## src/rtl/pwm_pkg.sv

```systemverilog
// Shared encodings and helpers for the multichannel PWM block.
package pwm_pkg;

    typedef enum logic {
        PWM_EDGE   = 1'b0,
        PWM_CENTER = 1'b1
    } pwm_mode_e;

    typedef enum logic {
        DIR_UP   = 1'b0,
        DIR_DOWN = 1'b1
    } pwm_dir_e;

    // Full-scale terminal count, giving the legacy 2^width-cycle period.
    function automatic int unsigned pwm_default_period(input int unsigned width);
        return (32'd1 << width) - 32'd1;
    endfunction

    // Channel-select width, never narrower than one bit.
    function automatic int pwm_sel_w(input int n);
        return (n > 1) ? $clog2(n) : 1;
    endfunction

endpackage

```

## src/rtl/pwm_channel.sv

```systemverilog
// One PWM channel: shadow/active duty pair, commit with write bypass, compare, output flop.
module pwm_channel #(
    parameter int WIDTH = 8
) (
    input  logic             clk,
    input  logic             rst,
    input  logic             en,
    input  logic             commit,
    input  logic             wr,
    input  logic [WIDTH-1:0] cnt,
    input  logic [WIDTH-1:0] wr_duty,
    output logic             pwm
);

    logic [WIDTH-1:0] duty_sh;
    logic [WIDTH-1:0] duty_act;

    always_ff @(posedge clk or posedge rst) begin
        if (rst) begin
            duty_sh  <= '0;
            duty_act <= '0;
            pwm      <= 1'b0;
        end else begin
            if (wr)
                duty_sh <= wr_duty;
            // A write landing on a commit edge goes straight to the active copy.
            if (commit)
                duty_act <= wr ? wr_duty : duty_sh;
            pwm <= en && (cnt < duty_act);
        end
    end

endmodule

```

## src/rtl/pwm_multichannel.sv

```systemverilog
// Shared edge/center-aligned counter with shadowed period/mode driving NUM_CH PWM channels.
module pwm_multichannel
    import pwm_pkg::*;
#(
    parameter int NUM_CH = 4,
    parameter int WIDTH  = 8
) (
    input  logic                         clk,
    input  logic                         rst,
    input  logic                         en,
    input  logic                         mode_in,
    input  logic [WIDTH-1:0]             period_in,
    input  logic                         wr_en,
    input  logic [pwm_sel_w(NUM_CH)-1:0] wr_ch,
    input  logic [WIDTH-1:0]             wr_duty,
    output logic [NUM_CH-1:0]            pwm_out,
    output logic                         period_end
);

    localparam logic [WIDTH-1:0] PER_RST = WIDTH'(pwm_default_period(WIDTH));

    logic [WIDTH-1:0] cnt;
    logic [WIDTH-1:0] cnt_nxt;
    logic [WIDTH-1:0] per_act;
    pwm_dir_e         dir;
    pwm_dir_e         dir_nxt;
    pwm_mode_e        mode_act;
    logic             center;
    logic             terminal;
    logic             commit;
    logic [NUM_CH-1:0] sel;

    // Center counting needs at least two steps up; shorter periods fall back to edge.
    always_comb begin
        center   = (mode_act == PWM_CENTER) && (per_act >= WIDTH'(2));
        terminal = center ? ((dir == DIR_DOWN) && (cnt == WIDTH'(1))) : (cnt == per_act);
        commit   = !en || terminal;
        cnt_nxt  = cnt + WIDTH'(1);
        dir_nxt  = dir;
        if (!en || terminal) begin
            cnt_nxt = '0;
            dir_nxt = DIR_UP;
        end else if (center && (dir == DIR_UP) && (cnt == per_act)) begin
            cnt_nxt = cnt - WIDTH'(1);
            dir_nxt = DIR_DOWN;
        end else if (dir == DIR_DOWN) begin
            cnt_nxt = cnt - WIDTH'(1);
        end
    end

    assign period_end = en && terminal;

    always_ff @(posedge clk or posedge rst) begin
        if (rst) begin
            cnt      <= '0;
            dir      <= DIR_UP;
            per_act  <= PER_RST;
            mode_act <= PWM_EDGE;
        end else begin
            cnt <= cnt_nxt;
            dir <= dir_nxt;
            if (commit) begin
                per_act  <= period_in;
                mode_act <= pwm_mode_e'(mode_in);
            end
        end
    end

    for (genvar i = 0; i < NUM_CH; i++) begin : g_ch
        // Out-of-range channel numbers match no instance and are dropped.
        assign sel[i] = wr_en && (int'(wr_ch) == i);

        pwm_channel #(
            .WIDTH(WIDTH)
        ) u_ch (
            .clk    (clk),
            .rst    (rst),
            .en     (en),
            .commit (commit),
            .wr     (sel[i]),
            .cnt    (cnt),
            .wr_duty(wr_duty),
            .pwm    (pwm_out[i])
        );
    end

endmodule

```

## config.mk

```make
export PLATFORM = ihp-sg13g2
export DESIGN_NAME = pwm_multichannel
export DESIGN_NICKNAME = d
export VERILOG_FILES = /design/src/rtl/pwm_pkg.sv /design/src/rtl/pwm_channel.sv /design/src/rtl/pwm_multichannel.sv
export SDC_FILE = /design/constraint.sdc
export NUM_CORES = 1
export LEC_CHECK = 0
export ABC_AREA = 1
export BUFFER_PORTS_ARGS = -buffer_cell sg13g2_buf_2
export CORE_AREA = 20 20 167 170
export DETAILED_ROUTE_END_ITERATION = 12
export DIE_AREA = 0 0 187 190
export SLEW_MARGIN = 30
export SYNTH_ARGS = -nofsm -noshare
export SYNTH_HDL_FRONTEND = slang
export SYNTH_SLANG_ARGS = --single-unit
```

## constraint.sdc

```tcl
create_clock -name clk -period 4.3 [get_ports clk]
set_input_delay 0 -clock clk [delete_from_list [all_inputs] [get_ports clk]]
set_output_delay 0 -clock clk [all_outputs]
set_load 0.01 [all_outputs]
```

; ---- Yosys cells after proc, flatten, opt, wreduce, memory -nomap -nowiden
; Index checks and enable logic that the tools add are counted.
[word_totals]
out_inout_bits = 5
register_bits = 86
input_bits = 23
[op_classes]
reduce_logical = 17
addsub = 2
bitwise_logic = 1
eq_ne = 5
magnitude_cmp = 5
n_mux = 10
[op_table]
columns = cell, count
row1 = $mux W8, 7
row2 = $lt A8 B8 Y1, 4
row3 = $logic_and A1 B1 Y1, 13
row4 = $add A8 B1 Y8 const B, 1
row5 = $eq A8 B1 Y1 const B, 1
row6 = $eq A8 B8 Y1, 1
row7 = $ge A8 B2 Y1 const B, 1
row8 = $sub A8 B1 Y8 const B, 1
row9 = $eq A2 B2 Y1 const B, 2
row10 = $mux W1, 3
row11 = $eq A2 B1 Y1 const B, 1
row12 = $logic_not A2 Y1, 1
row13 = $reduce_bool A2 Y1, 1
row14 = $logic_not A1 Y1, 1
row15 = $logic_or A1 B1 Y1, 1
row16 = $not A1 Y1, 1

; ---- Depth between registers and ports, before layout
; Gate-level depths: netlist of the first run.
[logic_depth]
depth_word = 6
ltp_mapped = 12
depth_no_buf = 10

; ---- Cells and area by module
; A second synthesis of the first run with hierarchy kept.
[unflattened]
hier_cells = 438
area_unflattened_um2 = 7819.6
[by_module_without_submodules]
columns = mod, area_per_inst_um2, cells_per_inst, n_inst, seq_area_each_um2
row1 = pwm_channel, 1485.9, 77, 4, 832.8
row2 = pwm_multichannel, 1876.1, 130, 1, 881.8

; ---- Least setup slack after synthesis of the first run
; No wires, ideal clock.
[synth_timing]
path_kind = reg2reg
from = register cnt[1]
to = register cnt[7]
slack_ns = 3.169
arrival_ns = 1.012
period_less_slack_ns = 1.131
t_required_ns = 4.181
path_stages_with_launch = 12
path_buffers = 1
path_cell_list = dfrbpq_1 > xor2_1 > nand2_1 > nor2_1 > nand3_1 > nand2_2 > buf_8 > nand2_2 > nand2_2 > nand2_1 > nand2_1 > nor2b_2
[synth_between]
elab_chain_len = 5
[synth_lines]
columns = element, line_no
row1 = "start, declared", pwm_multichannel.sv:22  ; logic [WIDTH-1:0] cnt;
row2 = "start signal, assigned", pwm_multichannel.sv:60  ; cnt <= cnt_nxt;
row3 = "parallel branches: the longest is 4 deep, another holds $add A8 B1 Y8", --
row4 = $mux W8 (*), pwm_multichannel.sv:40  ; if (!en || terminal) begin
row5 = net cnt_nxt[7], pwm_multichannel.sv:23  ; logic [WIDTH-1:0] cnt_nxt;
; Mark *: on every way through the listed nets, which the timed path passes.
; A chain may end at the register's enable or synchronous reset.

; ---- Worst setup path in the final report of the first run
[layout_timing]
from = register cnt[2]
to = register g_ch[2].u_ch.duty_act[0]
[layout_between]
elab_chain_len = 4
[layout_lines]
columns = element, line_no
row1 = $eq A8 B1 Y1, pwm_multichannel.sv:36  ; terminal = center ? ((dir == DIR_DOWN) && (cnt == WIDTH'(1))) : (cnt == per_act);
row2 = $logic_and A1 B1 Y1, pwm_multichannel.sv:36
row3 = $mux W1 (*), pwm_multichannel.sv:36
row4 = $logic_or A1 B1 Y1 (*), pwm_multichannel.sv:37  ; commit = !en || terminal;
row5 = "end signal, assigned", pwm_channel.sv:28  ; duty_act <= wr ? wr_duty : duty_sh;
row6 = "end, declared", pwm_channel.sv:16  ; logic [WIDTH-1:0] duty_act;
; Mark *: on every way between the ends. The rest lies on a longest branch, timed or not.

==> results of run 1 <==
==> critical path: cells and delay by family (launching register included) <==
kind                   cells  cell delay [ns]
and+or+nand+nor            5             0.65
muxes                      1             0.20
DFF                        1             0.21
buffers and inverters      5             0.82
==> worst max-delay path by stage <==
| stage | slack, ns | startpoint | cells past startpoint | endpoint |
|---|---|---|---|---|
| final | 2.31 | cnt[2]$_DFF_PP0_ | 11 | g_ch[2].u_ch.duty_act[0]$_DFFE_PP0P_ |
| after global routing | 2.21 | cnt[2]$_DFF_PP0_ | 11 | g_ch[1].u_ch.duty_act[1]$_DFFE_PP0P_ |
| after CTS | 2.36 | cnt[2]$_DFF_PP0_ | 11 | g_ch[2].u_ch.duty_act[0]$_DFFE_PP0P_ |
| after detailed placement | 2.37 | cnt[2]$_DFF_PP0_ | 11 | g_ch[2].u_ch.duty_act[0]$_DFFE_PP0P_ |
| after global placement | 2.45 | cnt[2]$_DFF_PP0_ | 11 | g_ch[2].u_ch.duty_act[1]$_DFFE_PP0P_ |
| after floorplan | 2.60 | rst | 1 | cnt[0]$_DFF_PP0_ |
==> synth_stat cells (all sizes together) <==
cell type / n
nor3: 5
nand3b: 1
buf: 26
and2: 1
inv: 51
nand3: 15
mux2: 9
o21ai: 68
xnor2: 2
a21oi: 16
nand2: 107
xor2: 8
nor2b: 3
dfrbpq: 86
or2: 2
a221oi: 1
nand4: 2
nor2: 32
a22oi: 16
==> flip-flops by register name (all words and copies together), names as in the netlist <==
signal / flops
g_ch.u_ch.duty_act: 32
g_ch.u_ch.duty_sh: 32
cnt: 8
per_act: 8
g_ch.u_ch.pwm: 4
dir: 1
mode_act: 1
==> final cells by class <==
cell class | instances | area, um^2 | area share
Clock buffer | 17 | 749 | 0.0855
Timing Repair Buffer | 90 | 902 | 0.103
Multi-Input combinational cell | 288 | 2560 | 0.292
Sequential cell | 86 | 4210 | 0.481
Inverter | 51 | 281 | 0.0321
Clock inverter | 10 | 54.4 | 0.00621
==> power by group through the flow <==
stage          clock (mW)  combinational (mW)  sequential [mW]
2_1_floorplan           0               0.144             1.26
3_3_place_gp            0               0.186             1.26
3_5_place_dp            0               0.190             1.26
4_1_cts             0.828               0.204             1.26
5_1_grt             0.858               0.229             1.26
6_report            0.815               0.204             1.26
==> timing repair <==
action | CTS | global route
endpoints found under the setup margin | 0 | 0
hold buffers | 22 | 0
endpoints found under the hold margin | 36 | 0
==> cells in the final DEF (no fill, tap or decap), types with 16 or more instances in the layout <==
cell type      netlist  layout
buf_2                4      27
o21ai_1             68      68
buf_1               12      41
buf_16               0      16
nor2_1              31      31
a22oi_1             16      16
dfrbpq_1            86      86
inv_1               49      59
nand2_1            104     104
dlygate4sd3_1        0      22
==> layer usage <==
| layer | vias up | part of all wire | GRT usage |
|---|---|---|---|
| Metal5 | - | 0 | 0 |
| Metal4 | 0 | 0.022 | 0 |
| Metal3 | 57 | 0.46 | 0.0834 |
| Metal2 | 1418 | 0.52 | 0.118 |
| Metal1 | 1706 | - | - |
==> logic make-up (layout without fill, tap and decap cells) <==
kind of cell	Yosys count	in the layout	synth area share
buffers and inverters	77	168	0.0853
xor gates and xnor gates	10	10	0.0196
muxes	9	9	0.0220
DFF	86	86	0.569
AOI/OAI and AO/OA	101	101	0.129
and+or+nand+nor	168	168	0.175
==> through the flow <==
stage	utilization	instance area [um^2]	worst slack, ns
after floorplan	-	7410	2.60
after global placement	0.361	7600	2.45
after detailed placement	0.361	7600	2.37
after CTS	0.417	8760	2.36
after global routing	0.417	8760	2.21
final	0.417	8760	2.31
==> flow_metrics.env, run 1 <==
export IMPL_status="finished, violations left"
export IMPL_violations="max-fanout violations"
export IMPL_wl_metal3_um=5850
export IMPL_place_hpwl_um=9710
export IMPL_grt_overflow=0
export IMPL_cap_violations=0
export IMPL_min_path_type="in2reg"
export IMPL_rsz0062_at_grt="no"
export IMPL_slew_violations=0
export IMPL_crit_chain="buf_1, nor2_1, nand2_1, nor2_1, nand4_1, nand3_1, buf_1, buf_1, buf_1, buf_1, mux2_1"
export IMPL_cts_resized=0
export IMPL_initial_core_util=0.352
export IMPL_rr_startpoint="cnt[2]$_DFF_PP0_"
export IMPL_synth_top_area_frac=0.569
export IMPL_placed_cells=493
export IMPL_worst_pin_slew_ns=0.308
export IMPL_remaining_drc_errors=0
export IMPL_syn_num_nets=474
export IMPL_whs_ns=0.0210
export IMPL_cts_clk_slew_worst_paths_ns=0.03
export IMPL_holdPathEnd="g_ch[1].u_ch.duty_sh[7]$_DFF_PP0_"
export IMPL_syn_inst=451
export IMPL_maxSlewHeadroom=0.877
export IMPL_drtAntennaViolNets=0
export IMPL_seqPwrFrac=0.552
export IMPL_finalSetupTns_ns=0
export IMPL_power_per_cell_area_nw_per_um2=260
export IMPL_postCtsSetupBuffers=0
export IMPL_whs_path_depth=3
export IMPL_finalCritPeriodShare=0.462
export IMPL_crit_type="reg2reg"
export IMPL_ctsLongestPathBuffers=2
export IMPL_syn_to_final_growth_pct=18.3
export IMPL_p_int_mw=1.87
export IMPL_slowest_delay_ns=0.21
export IMPL_cp_max_fo=8
export IMPL_antenna_found_initial=0
export IMPL_r2r_end="g_ch[2].u_ch.duty_act[0]$_DFFE_PP0P_"
export IMPL_fmax_mhz=503
export IMPL_hold_start="wr_en"
export IMPL_dieHeight_um=190
export IMPL_p_sw_frac=0.178
export IMPL_cp_start_kind="flip-flop"
export IMPL_drv_fanout=1
export IMPL_reg2regPathDepth=11
export IMPL_synth_seq_cells=86
export IMPL_clk_latency_ns=0.29
export IMPL_ir_drop_mv=12.0
export IMPL_taps=0
export IMPL_fin_skew_ns=0.00608
export IMPL_p_total_mw=2.27
export IMPL_fin_cells=542
export IMPL_grt_max_degree=17
export IMPL_synth_cell_types=27
export IMPL_root_buffer="buf_8"
export IMPL_num_vias=3181
export IMPL_cts_tree="done"
export IMPL_p_switching_mw=0.404
export IMPL_period_needed_ns=1.99
export IMPL_ff2ff_setup_slack_ns=2.31
export IMPL_hold_viol=0
export IMPL_antenna_cells=0
export IMPL_place_gp_congestion=0.494
export IMPL_required_ns=4.48
export IMPL_cts_sinks=86
export IMPL_grtUsageTotal=0.0497
export IMPL_grt_pass1_wl_um=20500
export IMPL_core_area_um2=21000
export IMPL_fill_cells=1278
export IMPL_die_area_um2=35500
export IMPL_setup_viol=0
export IMPL_power_frac_comb=0.090
export IMPL_syn_area_um2=7410
export IMPL_ys_warn_count=1
export IMPL_rows=38
export IMPL_ios=28
export IMPL_post_drt_wl_per_cell_um=23.3
export IMPL_routed_wl_um=12600
export IMPL_drt_iter0_drc=97
export IMPL_synth_top_cells_by_area="dfrbpq_1 (57%), nand2_1 (10%), o21ai_1 (8.3%), inv_1 (3.6%), nor2_1 (3.0%)"
export IMPL_die_w_um=187
export IMPL_grt_pass1_vias=3330
export IMPL_htreeDepth=4
export IMPL_yosysSeqAreaShare=0.569
export IMPL_drive_gt1_frac=0.0959
export IMPL_cp_common_cell="buf_1"
export IMPL_metal2_length_um=6510
export IMPL_viasPerCell=5.87
export IMPL_end_kind="flip-flop"
export IMPL_dr_pass1_iters=4
export IMPL_synth_area_leader_cell="dfrbpq_1"
export IMPL_p_clk_frac=0.358
export IMPL_slowest_stage="dfrbpq_1"
export IMPL_nets=557
export IMPL_cts_buffers=17
export IMPL_port_buffers=27
export IMPL_dr_wl_metal4_um=278
export IMPL_syn_area_per_cell_um2=16.4
export IMPL_power_leakage_nw=821
export IMPL_crit_arrival_ns=2.16
(Power assumes the default switching activity.)
==> run 2: changes to the inputs <==
==> constraint.sdc (replaced) <==
create_clock -name clk -period 1.9 [get_ports clk]
set_input_delay 0 -clock clk [delete_from_list [all_inputs] [get_ports clk]]
set_output_delay 0 -clock clk [all_outputs]
set_load 0.01 [all_outputs]
==> run 2 against run 1 <==
The run still ends with max-fanout violations unresolved. Global-route usage about the same. Register-to-register slack got worse by 2.0 ns. Utilization is 0.18 points lower. Clock skew down 0.0030 ns. Critical path depth fell by 2. Clock power rose by 130%. Largest cell class unchanged. Sequential share of layout area rose by 0.21 points. First-iteration DRC count stayed put. Critical path type unchanged. Sequential power increased by 130%. Fmax rose by 29%.
==> flow_metrics.env, run 2 (same netlist as run 1, synthesis figures left out) <==
export IMPL_grt_max_degree=17
export IMPL_cp_max_fo=8
export IMPL_crit_chain="inv_1, nand2_1, nor2_1, nand4_1, nand3_1, buf_2, buf_1, nand2_1, o21ai_1"
export IMPL_dieHeight_um=190
export IMPL_slew_violations=0
export IMPL_grt_overflow=0
export IMPL_dr_pass1_iters=4
export IMPL_design_area_um2=8720
export IMPL_num_vias=3183
export IMPL_final_cell_mix="nand2_1 (104), dfrbpq_1 (86), o21ai_1 (68), inv_1 (59), buf_1 (35)"
export IMPL_drt_iter0_drc=97
export IMPL_drtAntennaViolNets=0
export IMPL_postCtsSetupBuffers=0
export IMPL_fill_cells=1296
export IMPL_initial_core_util=0.352
export IMPL_post_drt_wl_per_cell_um=23.2
export IMPL_end_kind="flip-flop"
export IMPL_ios=28
export IMPL_hold_viol=0
export IMPL_worst_pin_slew_ns=0.322
export IMPL_setup_viol=0
export IMPL_antenna_cells=0
export IMPL_root_buffer="buf_8"
export IMPL_dr_wl_metal4_um=117
export IMPL_wl_metal3_um=5930
export IMPL_nets=554
export IMPL_whs_path_depth=3
export IMPL_violations="max-fanout violations"
export IMPL_min_path_type="in2reg"
export IMPL_drv_fanout=1
export IMPL_placed_area_um2=7610
export IMPL_cts_resized=0
export IMPL_cts_buffers=17
export IMPL_fmax_mhz=648
export IMPL_maxSlewHeadroom=0.872
export IMPL_crit_arrival_ns=1.70
export IMPL_p_total_mw=5.15
export IMPL_place_ws_ns=0.383
export IMPL_status="finished, violations left"
export IMPL_cts_sinks=86
export IMPL_port_buffers=27
export IMPL_final_common_cell="nand2_1"
export IMPL_grt_pass1_vias=3433
export IMPL_viasPerCell=5.91
export IMPL_slowest_delay_ns=0.23
export IMPL_whs_ns=0.00480
export IMPL_remaining_drc_errors=0
export IMPL_rsz0062_at_grt="no"
export IMPL_crit_type="reg2reg"
export IMPL_power_per_cell_area_nw_per_um2=590
export IMPL_cp_start_kind="flip-flop"
export IMPL_rows=38
export IMPL_die_w_um=187
export IMPL_drive_gt1_frac=0.108
export IMPL_finalSetupTns_ns=0
export IMPL_timing_final_ws_setup_ns=0.357
export IMPL_routed_wl_um=12500
export IMPL_period_needed_ns=1.54
export IMPL_cts_tree="done"
export IMPL_crit_family="simple AND/OR/NAND/NOR gates"
export IMPL_taps=0
export IMPL_slowest_stage="dfrbpq_1"
export IMPL_cp_common_cell="nand2_1"
export IMPL_die_area_um2=35500
export IMPL_grt_pass1_wl_um=20500
export IMPL_clk_latency_ns=0.29
export IMPL_cap_violations=0
export IMPL_finalCritPeriodShare=0.812
export IMPL_top_regs="g_ch.u_ch.duty_act (32), g_ch.u_ch.duty_sh (32)"
export IMPL_place_hpwl_um=9740
export IMPL_core_area_um2=21000
export IMPL_cp_num_cells=9
export IMPL_grtUsageTotal=0.0495
export IMPL_antenna_found_initial=0
export IMPL_fin_cells=539
export IMPL_utilization=0.415
export IMPL_metal2_length_um=6480
export IMPL_reg2regPathDepth=9
export IMPL_ctsLongestPathBuffers=2
export IMPL_placed_cells=493
export IMPL_ir_drop_mv=4.04
export IMPL_power_leakage_nw=823
export IMPL_syn_to_final_growth_pct=17.8
export IMPL_critical_path_buf_inv_count=3
export IMPL_htreeDepth=4
export IMPL_required_ns=2.06
export IMPL_fin_skew_ns=0.00304
export IMPL_cts_clk_slew_worst_paths_ns=0.03
export IMPL_place_gp_congestion=0.495
## run 2: path summary, 6_finish.rpt
kind                                                      start                                    to  slack [ns]
min in group asynchronous                                   rst                per_act[0]$_DFFE_PP1P_        0.04
min reg2reg                g_ch[3].u_ch.duty_act[0]$_DFFE_PP0P_  g_ch[3].u_ch.duty_act[0]$_DFFE_PP0P_        0.30
max in group asynchronous                                   rst     g_ch[1].u_ch.duty_sh[5]$_DFF_PP0_        1.27
max                                            cnt[4]$_DFF_PP0_  g_ch[3].u_ch.duty_act[5]$_DFFE_PP0P_        0.36
max reg2reg                                    cnt[4]$_DFF_PP0_  g_ch[3].u_ch.duty_act[5]$_DFFE_PP0P_        0.36
min                                                  wr_duty[0]     g_ch[1].u_ch.duty_sh[0]$_DFF_PP0_       0.005
## run 2: repair_timing
item                       CTS  global route
hold buffers                19             0
setup endpoints to repair    0             0
hold endpoints to repair    35             0
## run 2: layout make-up
| type | instances | area (um^2) | share of cell area |
|---|---|---|---|
| sequential | 86 | 4210 | 0.483 |
| multi-input combinational | 288 | 2560 | 0.294 |
| clock inverter | 10 | 54.4 | 0.00624 |
| timing repair buffer | 87 | 864 | 0.0990 |
| clock buffer | 17 | 749 | 0.0859 |
| inverter | 51 | 281 | 0.0322 |
## run 2: layer usage
layer / GRT usage / share of wire / vias to the layer above
Metal1: - / - / 1700
Metal2: 0.113 / 0.52 / 1440
Metal3: 0.0875 / 0.47 / 43
Metal4: 0 / 0.0093 / 0
Metal5: 0 / 0 / -
## run 2: worst reg2reg max path, stage delays in order (launching register included)
cell and delay (ns):
dfrbpq_1 0.23, inv_1 0.15, nand2_1 0.13, nor2_1 0.08, nand4_1 0.17, nand3_1 0.20
buf_2 0.18, buf_1 0.16, nand2_1 0.07, o21ai_1 0.05
## run 2: power breakdown
part           internal [mW]  switching, mW
Combinational          0.194          0.269
Sequential              2.76         0.0764
Clock                   1.27          0.571
Total                   4.23          0.917
==> run 3: changes to the inputs <==
--- a/config.mk
+++ b/config.mk
@@ -5,11 +5,11 @@
 export SDC_FILE = /design/constraint.sdc
 export NUM_CORES = 1
 export LEC_CHECK = 0
-export ABC_AREA = 1
+export ABC_AREA = 0
 export BUFFER_PORTS_ARGS = -buffer_cell sg13g2_buf_2
-export CORE_AREA = 20 20 167 170
+export CORE_AREA = 20 20 169 172
 export DETAILED_ROUTE_END_ITERATION = 12
-export DIE_AREA = 0 0 187 190
+export DIE_AREA = 0 0 189 192
 export SLEW_MARGIN = 30
 export SYNTH_ARGS = -nofsm -noshare
 export SYNTH_HDL_FRONTEND = slang
==> constraint.sdc (replaced) <==
create_clock -name clk -period 1.5 [get_ports clk]
set_input_delay 0 -clock clk [delete_from_list [all_inputs] [get_ports clk]]
set_output_delay 0 -clock clk [all_outputs]
set_load 0.01 [all_outputs]
==> run 3 against run 2 <==
The flow still finishes with violations (max-fanout violations). Via count shrank 9.6%. Sequential share of layout area shrank 1.7 points. Synthesized cell count shrank 17%. Non-clock buffer count grew 2. Final cell count shrank 13%. Largest power group unchanged.
==> flow_metrics.env, run 3 <==
export IMPL_root_buffer="buf_8"
export IMPL_ff2ff_setup_slack_ns=0.1
export IMPL_maxSlewHeadroom=0.737
export IMPL_grtUsageTotal=0.0493
export IMPL_syn_inst=375
export IMPL_num_vias=2878
export IMPL_die_w_um=189
export IMPL_synth_area_leader_cell="dfrbpq_1"
export IMPL_worst_pin_slew_ns=0.659
export IMPL_final_common_cell="dfrbpq_1"
export IMPL_top_layer="Metal4"
export IMPL_syn_area_per_cell_um2=20.4
export IMPL_ir_drop_mv=6.29
export IMPL_synth_top_area_frac=0.550
export IMPL_cp_common_cell="nand3_1"
export IMPL_taps=0
export IMPL_crit_chain="xnor2_1, nor4_2, nand3_1, nand3_1, buf_2, buf_4, mux2_1"
export IMPL_synth_common_cells="dfrbpq_1 (86), mux2_1 (67), nor2_1 (34), a21oi_1 (19), nor2b_1 (18)"
export IMPL_htreeDepth=4
export IMPL_fin_skew_ns=0.00796
export IMPL_finalCritPeriodShare=0.935
export IMPL_post_drt_wl_per_cell_um=27.1
export IMPL_crit_arrival_ns=1.57
export IMPL_cp_start_kind="flip-flop"
export IMPL_place_hpwl_um=9680
export IMPL_antenna_cells=0
export IMPL_remaining_drc_errors=0
export IMPL_initial_core_util=0.349
export IMPL_required_ns=1.67
export IMPL_synth_seq_cells=86
export IMPL_min_path_type="in2reg"
export IMPL_ys_warn_count=1
export IMPL_cts_buffers=17
export IMPL_final_cell_mix="dfrbpq_1 (86), mux2_1 (67), nor2_1 (34), buf_2 (34), buf_1 (34)"
export IMPL_grt_max_degree=17
export IMPL_status="finished, violations left"
export IMPL_slowest_stage="dfrbpq_1"
export IMPL_rows=39
export IMPL_synth_flop_cell="dfrbpq_1"
export IMPL_grt_overflow=0
export IMPL_critical_path_buf_inv_count=2
export IMPL_synth_top_cells_by_area="dfrbpq_1 (55%), mux2_1 (16%), nor2_1 (3.2%), a21oi_1 (2.3%), buf_8 (2.2%)"
export IMPL_core_area_um2=21900
export IMPL_crit_family="simple AND/OR/NAND/NOR gates"
export IMPL_metal2_length_um=6420
export IMPL_setup_viol=0
export IMPL_clk_latency_ns=0.30
export IMPL_ios=28
export IMPL_fmax_mhz=713
export IMPL_drive_gt1_frac=0.144
export IMPL_place_gp_congestion=0.491
export IMPL_grt_pass1_wl_um=20100
export IMPL_antenna_found_initial=0
export IMPL_ctsLongestPathBuffers=2
export IMPL_timing_final_ws_setup_ns=0.0977
export IMPL_syn_area_um2=7650
export IMPL_grt_pass1_vias=3018
export IMPL_power_leakage_nw=872
export IMPL_top_regs="g_ch.u_ch.duty_act (32), g_ch.u_ch.duty_sh (32)"
export IMPL_hold_viol=0
export IMPL_viasPerCell=6.11
export IMPL_power_per_cell_area_nw_per_um2=745
export IMPL_cts_clk_slew_worst_paths_ns=0.03
export IMPL_cp_max_fo=8
export IMPL_rsz0062_at_grt="no"
export IMPL_crit_type="reg2reg"
export IMPL_finalSetupTns_ns=0
export IMPL_cts_sinks=86
export IMPL_dr_wl_metal4_um=331
export IMPL_drv_fanout=1
export IMPL_period_needed_ns=1.40
export IMPL_dieHeight_um=192
export IMPL_drt_iter0_drc=121
export IMPL_drtAntennaViolNets=0
export IMPL_syn_to_final_growth_pct=18.2
export IMPL_cts_tree="done"
export IMPL_nets=486
export IMPL_wl_metal3_um=6020
export IMPL_end_kind="flip-flop"
export IMPL_slowest_delay_ns=0.23
export IMPL_syn_num_nets=398
export IMPL_slew_violations=0
export IMPL_placed_cells=425
export IMPL_fin_cells=471
export IMPL_cap_violations=0
export IMPL_p_total_mw=6.74
export IMPL_die_area_um2=36300
export IMPL_dr_pass1_iters=4
export IMPL_violations="max-fanout violations"
export IMPL_synth_most_common_cell="dfrbpq_1"
export IMPL_routed_wl_um=12800
export IMPL_yosysSeqAreaShare=0.550
export IMPL_port_buffers=27
export IMPL_place_ws_ns=0.0236
export IMPL_utilization=0.412
export IMPL_synth_cell_types=32
## run 3: cell types whose count changed after synthesis, moves of 6 or more
cell,previous run,this run
mux2_1,9,67
inv_1,49,17
xor2_1,8,0
nand2b_1,0,15
xnor2_1,2,9
nor2b_1,2,18
o21ai_1,68,16
a22oi_1,16,2
nand2_1,104,11
a21oi_2,1,7
## run 3: cell type report
class	instances	area [um^2]
clock inverters	10	54.4
flip-flops and latches	86	4210
inverters	17	94.3
clock buffers	17	749
repair buffers	89	902
multi-input cells	252	3040
fillers	1298	12900
## run 3: final timing paths
check | startpoint | end | cells after the start
max in group asynchronous | rst | g_ch[3].u_ch.duty_sh[2]$_DFF_PP0_ | 5
hold / removal | en | g_ch[3].u_ch.pwm$_DFF_PP0_ | 4
setup / recovery | cnt[6]$_DFF_PP0_ | g_ch[2].u_ch.duty_act[1]$_DFFE_PP0P_ | 7
min in group asynchronous | rst | g_ch[1].u_ch.duty_act[5]$_DFFE_PP0P_ | 3
hold reg to reg | g_ch[2].u_ch.duty_act[5]$_DFFE_PP0P_ | g_ch[2].u_ch.duty_act[5]$_DFFE_PP0P_ | 2
setup reg to reg | cnt[6]$_DFF_PP0_ | g_ch[2].u_ch.duty_act[1]$_DFFE_PP0P_ | 7
## run 3: logic make-up (layout without fill, tap and decap cells)
kind of cell | count (synthesis) | after routing | share of synthesized area
mux | 67 | 67 | 0.159
buf+inv | 37 | 133 | 0.0531
flops | 86 | 86 | 0.550
simple gates | 123 | 123 | 0.147
compound gates | 53 | 53 | 0.0737
xor+xnor | 9 | 9 | 0.0171
## run 3: routing by layer
layer | track usage | vias up
Metal1 | - | 1550
Metal2 | 0.119 | 1276
Metal3 | 0.0828 | 52
Metal4 | 0 | 0
Metal5 | 0 | -
## run 3: through the flow
stage          hold WS (ns)  area, um^2
4_1_cts              0.0398        9040
5_1_grt              0.0663        9050
6_report             0.0538        9050
3_5_place_dp          0.132        7940
2_1_floorplan        0.0687        7660
3_3_place_gp          0.135        7940
## run 3: power breakdown
part	total [mW]	switching, mW	internal, mW
clock	2.35	0.730	1.61
combinational	0.689	0.307	0.382
sequential	3.71	0.136	3.57
total	6.74	1.17	5.57
## run 3: worst min-delay path: cells and delay by family
family	cells	cell delay (ns)
buffers and inverters	2	0.21
AO/OA/AOI/OAI	1	0.06
AND/OR/NAND/NOR	1	0.04
## run 3: what timing repair did
action | 4_1_cts | 5_1_grt
setup endpoints to repair | 3 | 31
pin swaps | 0 | 1
setup buffers | 0 | 1
hold buffers | 18 | 0
gates resized for setup | 1 | 1
endpoints found under the hold margin | 43 | 0
